$ cat src/rtl/keccak_sponge_ctrl.sv
`default_nettype none
// ============================================================================
//  Module      : keccak_sponge_ctrl
//  Description : Sponge-mode controller for a Keccak permutation core. Packs
//                input words into a rate-sized block, applies SHA-3 padding
//                (0x06 ... 0x80), sequences absorb/final permutations and
//                returns the digest over a valid/ready handshake.
//  Revision    : 1.0 - initial release
// ============================================================================
module keccak_sponge_ctrl #(
   parameter int L = 6,    // lane-size exponent, b = 25*2^L
   parameter int D = 112,  // digest width in bits, c = 2*D
   parameter int W = 32    // input word width
) (
   input  logic                          clk,
   input  logic                          reset,
   input  logic                          in_valid,
   output logic                          in_ready,
   input  logic [W-1:0]                  in_data,
   input  logic                          in_last,
   input  logic [$clog2(W/8+1)-1:0]      in_nbytes,
   output logic                          core_enable,
   output logic                          core_reset,
   output logic [(25 << L)-2*D-1:0]      core_message,
   input  logic [D-1:0]                  core_digest,
   output logic                          out_valid,
   input  logic                          out_ready,
   output logic [D-1:0]                  out_digest,
   output logic                          busy
);

   localparam int c_b      = 25 << L;
   localparam int c_r      = c_b - 2*D;
   localparam int c_rw     = c_r / W;
   localparam int c_nb     = W / 8;
   localparam int c_nbw    = $clog2(c_nb + 1);
   localparam int c_rbytes = c_r / 8;
   localparam int c_wcw    = (c_rw > 1) ? $clog2(c_rw) : 1;
   localparam int c_biw    = $clog2(c_rbytes + 1);

   localparam logic [2:0] c_st_fill   = 3'd0;
   localparam logic [2:0] c_st_absorb = 3'd1;
   localparam logic [2:0] c_st_final  = 3'd2;
   localparam logic [2:0] c_st_done   = 3'd3;
   localparam logic [2:0] c_st_clear  = 3'd4;

   localparam logic [c_wcw-1:0] c_wc_last  = c_wcw'(c_rw - 1);
   localparam logic [c_nbw-1:0] c_nb_full  = c_nbw'(c_nb);
   // Block holding only padding: domain bits 0x06 in byte 0, 0x80 in the last byte.
   localparam logic [c_r-1:0]   c_pad_block = {8'h80, {(c_r-16){1'b0}}, 8'h06};

   logic [2:0]        r_state;
   logic [c_wcw-1:0]  r_wc;
   logic [c_r-1:0]    r_buf;
   logic              r_pad_pending;
   logic [D-1:0]      r_out_digest;

   logic              w_accept;
   logic [c_nbw-1:0]  w_nb;
   logic              w_full_last;
   logic [c_biw-1:0]  w_base;
   logic [c_biw-1:0]  w_end;
   logic [c_r-1:0]    w_word_buf;
   logic [c_r-1:0]    w_last_buf;

   assign in_ready     = reset & (r_state == c_st_fill);
   assign w_accept     = in_valid & in_ready;
   assign core_enable  = (r_state == c_st_absorb) | (r_state == c_st_final);
   assign core_reset   = ~reset | (r_state == c_st_clear);
   assign core_message = r_buf;
   assign out_valid    = (r_state == c_st_done);
   assign out_digest   = r_out_digest;
   assign busy         = ~((r_state == c_st_fill) && (r_wc == '0));

   // Byte counts above a full word are treated as a full word.
   assign w_nb        = (in_nbytes > c_nb_full) ? c_nb_full : in_nbytes;
   // Final word fills the block exactly: padding needs a block of its own.
   assign w_full_last = (r_wc == c_wc_last) && (w_nb == c_nb_full);
   // Byte offset of the current word and of the first byte past the message.
   assign w_base      = c_biw'(r_wc) * c_biw'(c_nb);
   assign w_end       = w_base + c_biw'(w_nb);

   // Plain word write: only word wc of the buffer is replaced.
   for (genvar j = 0; j < c_rw; j++) begin : g_word
      assign w_word_buf[W*j +: W] = (r_wc == c_wcw'(j)) ? in_data : r_buf[W*j +: W];
   end

   // Final-word write with in-block padding, built byte by byte.
   for (genvar k = 0; k < c_rbytes; k++) begin : g_byte
      localparam logic [c_biw-1:0] c_k    = c_biw'(k);
      localparam logic [7:0]       c_tail = (k == c_rbytes - 1) ? 8'h80 : 8'h00;
      logic [7:0] w_data;

      // Keep earlier words, take valid bytes of this word, zero everything after.
      always_comb begin
         if (c_k < w_base)
            w_data = r_buf[8*k +: 8];
         else if (c_k < w_end)
            w_data = in_data[8*(k % c_nb) +: 8];
         else
            w_data = 8'h00;
      end

      assign w_last_buf[8*k +: 8] = w_data ^ ((c_k == w_end) ? 8'h06 : 8'h00) ^ c_tail;
   end

   // Sponge sequencing: fill block, absorb, pad/final, hold digest, clear core.
   always_ff @(posedge clk or negedge reset) begin
      if (!reset) begin
         r_state       <= c_st_fill;
         r_wc          <= '0;
         r_buf         <= '0;
         r_pad_pending <= 1'b0;
         r_out_digest  <= '0;
      end else begin
         case (r_state)
            c_st_fill: begin
               if (w_accept) begin
                  if (in_last && w_full_last) begin
                     r_buf         <= w_word_buf;
                     r_pad_pending <= 1'b1;
                     r_wc          <= '0;
                     r_state       <= c_st_absorb;
                  end else if (in_last) begin
                     r_buf   <= w_last_buf;
                     r_wc    <= '0;
                     r_state <= c_st_final;
                  end else begin
                     r_buf <= w_word_buf;
                     if (r_wc == c_wc_last) begin
                        r_wc    <= '0;
                        r_state <= c_st_absorb;
                     end else begin
                        r_wc <= r_wc + 1'b1;
                     end
                  end
               end
            end
            c_st_absorb: begin
               if (r_pad_pending) begin
                  r_buf         <= c_pad_block;
                  r_pad_pending <= 1'b0;
                  r_state       <= c_st_final;
               end else begin
                  r_buf   <= '0;
                  r_state <= c_st_fill;
               end
            end
            c_st_final: begin
               r_out_digest <= core_digest;
               r_state      <= c_st_done;
            end
            c_st_done: begin
               if (out_ready)
                  r_state <= c_st_clear;
            end
            c_st_clear: begin
               r_buf   <= '0;
               r_wc    <= '0;
               r_state <= c_st_fill;
            end
            default: begin
               r_buf         <= '0;
               r_wc          <= '0;
               r_pad_pending <= 1'b0;
               r_state       <= c_st_fill;
            end
         endcase
      end
   end

endmodule
`default_nettype wire

$ cat config.mk
export PLATFORM = ihp-sg13g2
export DESIGN_NAME = keccak_sponge_ctrl
export DESIGN_NICKNAME = d
export VERILOG_FILES = /design/src/rtl/keccak_sponge_ctrl.sv
export SDC_FILE = /design/constraint.sdc
export NUM_CORES = 2
export LEC_CHECK = 0
export ABC_AREA = 1
export BUFFER_PORTS_ARGS = -buffer_cell sg13g2_buf_4
export CORE_MARGIN = 25
export CORE_UTILIZATION = 63
export CTS_CLUSTER_DIAMETER = 60
export CTS_CLUSTER_SIZE = 6
export DETAILED_ROUTE_END_ITERATION = 12
export PLACE_DENSITY = 0.86
export REMOVE_ABC_BUFFERS = 1
export SLEW_MARGIN = 5
export SYNTH_ARGS = -nofsm -noshare
export SYNTH_HDL_FRONTEND = slang
export SYNTH_SLANG_ARGS = --single-unit
$ cat constraint.sdc
create_clock -name clk -period 3.1 [get_ports clk]
set_input_delay 0.31 -clock clk [delete_from_list [all_inputs] [get_ports clk]]
set_output_delay 0.31 -clock clk [all_outputs]
set_load 0.1 [all_outputs]
Yosys cells after proc, flatten, opt, wreduce, memory -nomap -nowiden
Index checks and enable logic that the tools add are counted.
{"block": "word_totals", "out_inout_bits": 1493, "register_bits": 1498, "wordCells": 1349}
{"block": "classes", "muxes": 580, "bitwise": 182, "n_lt_le_gt_ge": 345, "reduce_logical": 13, "eq_ne": 222, "add_sub_neg": 2}
{"cell": "two-way mux 1376 bit", "n": 4}
{"cell": "case mux 1376 bit (3 select lines)", "n": 1}
{"cell": "two-way mux 8 bit", "n": 344}
{"cell": "two-way mux 32 bit", "n": 43}
{"cell": "XOR 8 x 3 -> 8 bit", "n": 172}
{"cell": "less-than comparator 7 x 8 -> 1 bit, first input constant", "n": 128}
{"cell": "less-than comparator 8 bit, first input constant", "n": 88}
{"cell": "two-way mux 3 bit", "n": 178}
{"cell": "equality test 7 x 8 -> 1 bit, first input constant", "n": 64}
{"cell": "less-than comparator 6 x 8 -> 1 bit, first input constant", "n": 64}
{"cell": "equality test 8 bit, first input constant", "n": 44}
{"cell": "equality test 6 x 8 -> 1 bit, first input constant", "n": 32}
{"cell": "less-than comparator 5 x 8 -> 1 bit, first input constant", "n": 32}
{"cell": "equality test 5 x 8 -> 1 bit, first input constant", "n": 16}
{"cell": "less-than comparator 4 x 8 -> 1 bit, first input constant", "n": 16}
{"cell": "equality test 6 x 5 -> 1 bit, second input constant", "n": 16}
{"cell": "equality test 6 bit, second input constant", "n": 11}
{"cell": "equality test 4 x 8 -> 1 bit, first input constant", "n": 8}
{"cell": "less-than comparator 3 x 8 -> 1 bit, first input constant", "n": 8}
{"cell": "equality test 6 x 4 -> 1 bit, second input constant", "n": 8}
{"cell": "equality test 3 x 8 -> 1 bit, first input constant", "n": 4}
{"cell": "less-than comparator 1 x 8 -> 1 bit, first input constant", "n": 4}
{"cell": "less-than comparator 2 x 8 -> 1 bit, first input constant", "n": 4}
{"cell": "equality test 6 x 3 -> 1 bit, second input constant", "n": 4}
{"cell": "30 further kinds", "n": 51}

Logic depth before layout (Yosys ltp)
{"block": "depth", "ltp_word": 12, "mapped_depth": 20, "ltp_nobuf": 15}

Worst setup path before layout
No wires, ideal clock.
{"block": "synth_timing", "kind": "input-to-reg", "from": "input in_nbytes[2]", "to": "register r_buf[758] (netlist: core_message[758])", "n_path_buf": 8, "setup_time_ns": 0.125, "stages": 19, "slack_ns": 1.387, "t_arrival_ns": 1.588, "cell_sequence": "buf_8 -> nand2_2 -> nor2_2 -> buf_8 -> xnor2_1 -> buf_8 -> nand2_1 -> buf_4 -> inv_4 -> nand2_2 -> buf_8 -> nand2_2 -> buf_8 -> nor2_2 -> buf_8 -> and2_1 -> buf_4 -> nand2_1 -> a21oi_1"}
{"block": "synth_between", "elab_chain_len": 11}
{"item": "start, declared", "line": "21", "text": "input logic [$clog2(W/8+1)-1:0] in_nbytes,"}
{"item": "greater-than comparator 3 bit", "line": "76", "text": "assign w_nb = (in_nbytes > c_nb_full) ? c_nb_full : in_nbytes;"}
{"item": "two-way mux 3 bit *", "line": "76"}
{"item": "adder 8 x 3 -> 8 bit", "line": "81", "text": "assign w_end = w_base + c_biw'(w_nb);"}
{"item": "less-than comparator 7 x 8 -> 1 bit", "line": "98", "text": "else if (c_k < w_end)"}
{"item": "two-way mux 8 bit", "line": "98"}
{"item": "two-way mux 8 bit", "line": "96", "text": "if (c_k < w_base)"}
{"item": "XOR 8 x 3 -> 8 bit", "line": "104", "text": "assign w_last_buf[8*k +: 8] = w_data ^ ((c_k == w_end) ? 8'h06 : 8'h00) ^ c_tail;"}
{"item": "two-way mux 1376 bit", "line": "124", "text": "end else if (in_last) begin"}
{"item": "two-way mux 1376 bit *", "line": "119", "text": "if (in_last && w_full_last) begin"}
{"item": "two-way mux 1376 bit *", "line": "118", "text": "if (w_accept) begin"}
{"item": "case mux 1376 bit (3 select lines) *", "line": "116", "text": "case (r_state)"}
{"item": "end signal, assigned", "line": "120", "text": "r_buf <= w_word_buf;"}
{"item": "end signal, assigned", "line": "125", "text": "r_buf <= w_last_buf;"}
{"item": "end signal, assigned", "line": "129", "text": "r_buf <= w_word_buf;"}
{"item": "end, declared", "line": "54", "text": "logic [c_r-1:0] r_buf;"}
Every way passes the cells marked *; elsewhere a longest branch is shown, timed or not. The select of a mux whose other input is x is not followed.
A chain may end at the register's enable or synchronous reset.

Worst setup path in the final report
{"block": "layout_timing", "from": "register r_wc[2]", "to": "register r_buf[238] (netlist: core_message[238])"}
{"block": "layout_between", "elab_chain_len": 9}
{"item": "start, declared", "line": "53", "text": "logic [c_wcw-1:0] r_wc;"}
{"item": "start signal, assigned", "line": "134", "text": "r_wc <= r_wc + 1'b1;"}
{"item": "adder 8 x 3 -> 8 bit", "line": "81"}
{"item": "less-than comparator 5 x 8 -> 1 bit", "line": "98"}
{"item": "two-way mux 8 bit", "line": "98"}
{"item": "two-way mux 8 bit", "line": "96"}
{"item": "XOR 8 x 3 -> 8 bit", "line": "104"}
{"item": "two-way mux 1376 bit", "line": "124"}
{"item": "two-way mux 1376 bit *", "line": "119"}
{"item": "two-way mux 1376 bit *", "line": "118"}
{"item": "case mux 1376 bit (3 select lines) *", "line": "116"}
Marks and branches as above.

==> impl_metrics.json <==
{
  "drive_above_1_share": 0.157,
  "multi_input_comb_area_um2": 80100,
  "grt_max_degree": 17,
  "first_global_vias": 108000,
  "yosysTopAreaCell": "dfrbpq_1",
  "synthesis.instances": 13100,
  "final_period_minus_worst_setup_slack_ns": 3.22,
  "timing.final.ws_setup_ns": -0.118,
  "detail_route.iter0.violations": 22000,
  "fp.dieArea_um2": 332000,
  "finalSetupTns_ns": -1.27,
  "clock_tree.htree_level_count": 6,
  "final_net_count": 15800,
  "ordered_cell_list_for_the_critical_path": "buf_1, nor2_2, and2_1, nand3_1, buf_1, nand2_2, nand2_2, buf_1, buf_1, nor2_1, buf_2, nand2_1, o21ai_1, nand2_1, nand2_1",
  "timing.critical_path.buf_inv": 5,
  "fmaxAchievable_mhz": 311,
  "sequential_cell_area_um2": 73400,
  "die_h_um": 576,
  "crit_path_launch_type": "flop",
  "power.static_leakage_nw": 5660,
  "route.vias.total": 126000,
  "drv_fanout": 1,
  "yosys_most_used_dff": "dfrbpq_1",
  "first_pass_iters": 5,
  "finClkSkew_ns": 0.0185,
  "place_congestion": 0.740,
  "pwr_density_cell_nw_per_um2": 576,
  "unrepaired_setup_endpoints_after_global_routing": "no",
  "violated_checks": "fanout limit, setup timing",
  "outcome": "finished with violations",
  "synth_common_cells": "nand2_1 (3611), a21oi_1 (1744), dfrbpq_1 (1498), o21ai_1 (1287), nor2_1 (752)",
  "initial_antenna_violation_count": 2,
  "placedInstanceArea_um2": 196000,
  "vdd_ir_drop_max_uv": 45600,
  "tritoncts": "built",
  "wl_per_cell_um": 51.7,
  "timing.critical_path.max_delay_family": "simple AND/OR/NAND/NOR gates",
  "critical_path.most_common_cell": "buf_1",
  "grt-ovfl-total": 0,
  "cp_data_arrival_time_ns": 3.56,
  "grt_pass1_wl_um": 1080000,
  "crit_path_end_kind": "flop",
  "detail_route.drc_violations": 0,
  "clock_tree.root_cell": "buf_16",
  "track_usage": 0.298,
  "n_tap_cell": 0,
  "timing.hold.ws_ns": 0.179,
  "power_mw": 123,
  "cp_data_required_time_ns": 3.44,
  "worst_skew_pair.late_latency_ns": 0.47,
  "worst-path-max-fanout": 8,
  "finish.instance_area_um2": 214000,
  "initial_core_util": 0.636,
  "critical_path.slowest_cell": "nor2_1",
  "cell_area_after_technology_mapping_um2": 174000,
  "synth.lib_cells_used.distinct": 34,
  "totalWireLength_um": 810000,
  "post-synth-top-count-cell": "nand2_1",
  "final_max_slew_viol_count": 0,
  "syn_avg_cell_area_um2": 13.4,
  "vias_per_cell": 8.03,
  "hold_viol_final": 0,
  "area_delta_synth_final_pct": 22.9,
  "synth-seq-area-share": 0.421,
  "fp-row-count": 138,
  "synth_top_area_share": 0.421,
  "ctsLongestPathBuffers": 4,
  "die_outline_width_um": 576,
  "cts_inserted_buffers": 341,
  "netlist_top_cells_area": "dfrbpq_1 (42%), nand2_1 (15%), a21oi_1 (9.1%)",
  "worst-slew-pin-transition_ns": 1.06,
  "hpwlAfterDp_um": 623000,
  "floorplan.io_pins": 1645,
  "fin_cells": 15700,
  "final_antenna_net_count": 0,
  "hold_path_class": "in2reg",
  "clkSinkCount": 1498,
  "ys_ff_latch": 1498,
  "timing.final.setup_violations": 29,
  "placed_cells_incl_taps": 15200,
  "timing.setup.critical_path_class": "reg2reg",
  "portBuffers": 1644,
  "clkSlewWorstSetupHoldPaths_ns": 0.02,
  "num-fill-cells": 10700,
  "cap_violations": 0,
  "max-slew-margin-rel": 0.576,
  "cpPeakStageDelay_ns": 0.71,
  "synthesis.yosys.warnings": 1,
  "final.period_utilization": 1.04,
  "placeableCoreArea_um2": 274000
}
-- cell type report --
cell class,instances,area share
clock buffers,355,0.0749
diodes,1,0.0000254
flip-flops and latches,1498,0.342
inverters,757,0.0205
clock inverters,29,0.000965
multi-input cells,9365,0.374
repair buffers,3656,0.188
-- tightest hold or removal path: cells and delay by family --
family,cells,cell delay [ns]
AOI/OAI and AO/OA,2,0.17
buffers and inverters,1,0.11
-- state kept, by name, indices dropped and copies added, names as in the netlist --
| register | flops |
|---|---|
| out_digest | 112 |
| r_pad_pending | 1 |
| r_state | 3 |
| r_wc | 6 |
| core_message | 1376 |
-- cell families after synthesis --
group,count (synthesis),share of synthesized area
muxes,113,0.0118
DFF,1498,0.421
AOI/OAI and AO/OA,3764,0.204
buffers and inverters,2193,0.120
xor gates and xnor gates,5,0.000416
and+or+nand+nor,5483,0.243
-- layer usage --
layer | vias up | wire length [um] | GRT usage
Metal4 | 2778 | 171000 | 0.126
Metal5 | - | 39800 | 0.0304
Metal3 | 16500 | 327000 | 0.451
Metal2 | 56900 | 273000 | 0.606
Metal1 | 49500 | - | -
-- per-stage QoR --
| stage | worst slack (ns) | util |
|---|---|---|
| finish | -0.118 | 0.782 |
| global route | 0.00369 | 0.782 |
| CTS | 0.113 | 0.782 |
| detailed placement | 0.0723 | 0.716 |
| global placement | 0.145 | 0.716 |
| floorplan | -6.63 | - |
-- cells in the final DEF (no fill, tap or decap) --
master,count
mux2_1,113
a221oi_1,5
nand4_1,83
nand2_1,3610
a22oi_1,661
buf_1,1726
a21oi_1,1743
nand3b_1,21
nor4_1,1
o21ai_1,1287
inv_1,684
inv_2,76
nor3_2,1
buf_4,1673
nor2_1,752
buf_16,353
nand3_1,575
nor2_2,81
dlygate4sd3_1,114
antennanp,1
nor2b_1,120
a21oi_2,17
xor2_1,1
nor2b_2,1
nor3_1,59
dfrbpq_1,1498
and2_1,16
xnor2_1,4
a21o_1,51
inv_8,5
buf_8,19
nand2b_2,1
inv_4,21
buf_2,126
nand2_2,79
nand2b_1,83
-- worst paths after layout --
path	startpoint	to	slack (ns)	depth (start not counted)
min in group asynchronous	reset	core_message[1223]$_DFFE_PN0P_	0.69	3
min	in_data[0]	core_message[0]$_DFFE_PN0P_	0.18	3
max	r_wc[2]$_DFFE_PN0P_	core_message[238]$_DFFE_PN0P_	-0.12	15
max reg2reg	r_wc[2]$_DFFE_PN0P_	core_message[238]$_DFFE_PN0P_	-0.12	15
max in group asynchronous	reset	core_message[1373]$_DFFE_PN0P_	0.86	8
min reg2reg	core_message[287]$_DFFE_PN0P_	core_message[287]$_DFFE_PN0P_	0.29	2
-- timing repair --
| item | 4_1_cts | 5_1_grt |
|---|---|---|
| endpoints found under the setup margin | 0 | 19 |
| setup buffers | 0 | 2 |
| endpoints found under the hold margin | 114 | 0 |
| resized for setup | 0 | 4 |
| hold buffers | 114 | 0 |
-- report_power, final --
part	internal [mW]	total, mW	switching (mW)
clock network	16.6	24.4	7.75
registers	36.0	40.9	4.88
logic	13.5	58.2	44.7
Power figures use the tool's default switching activity.
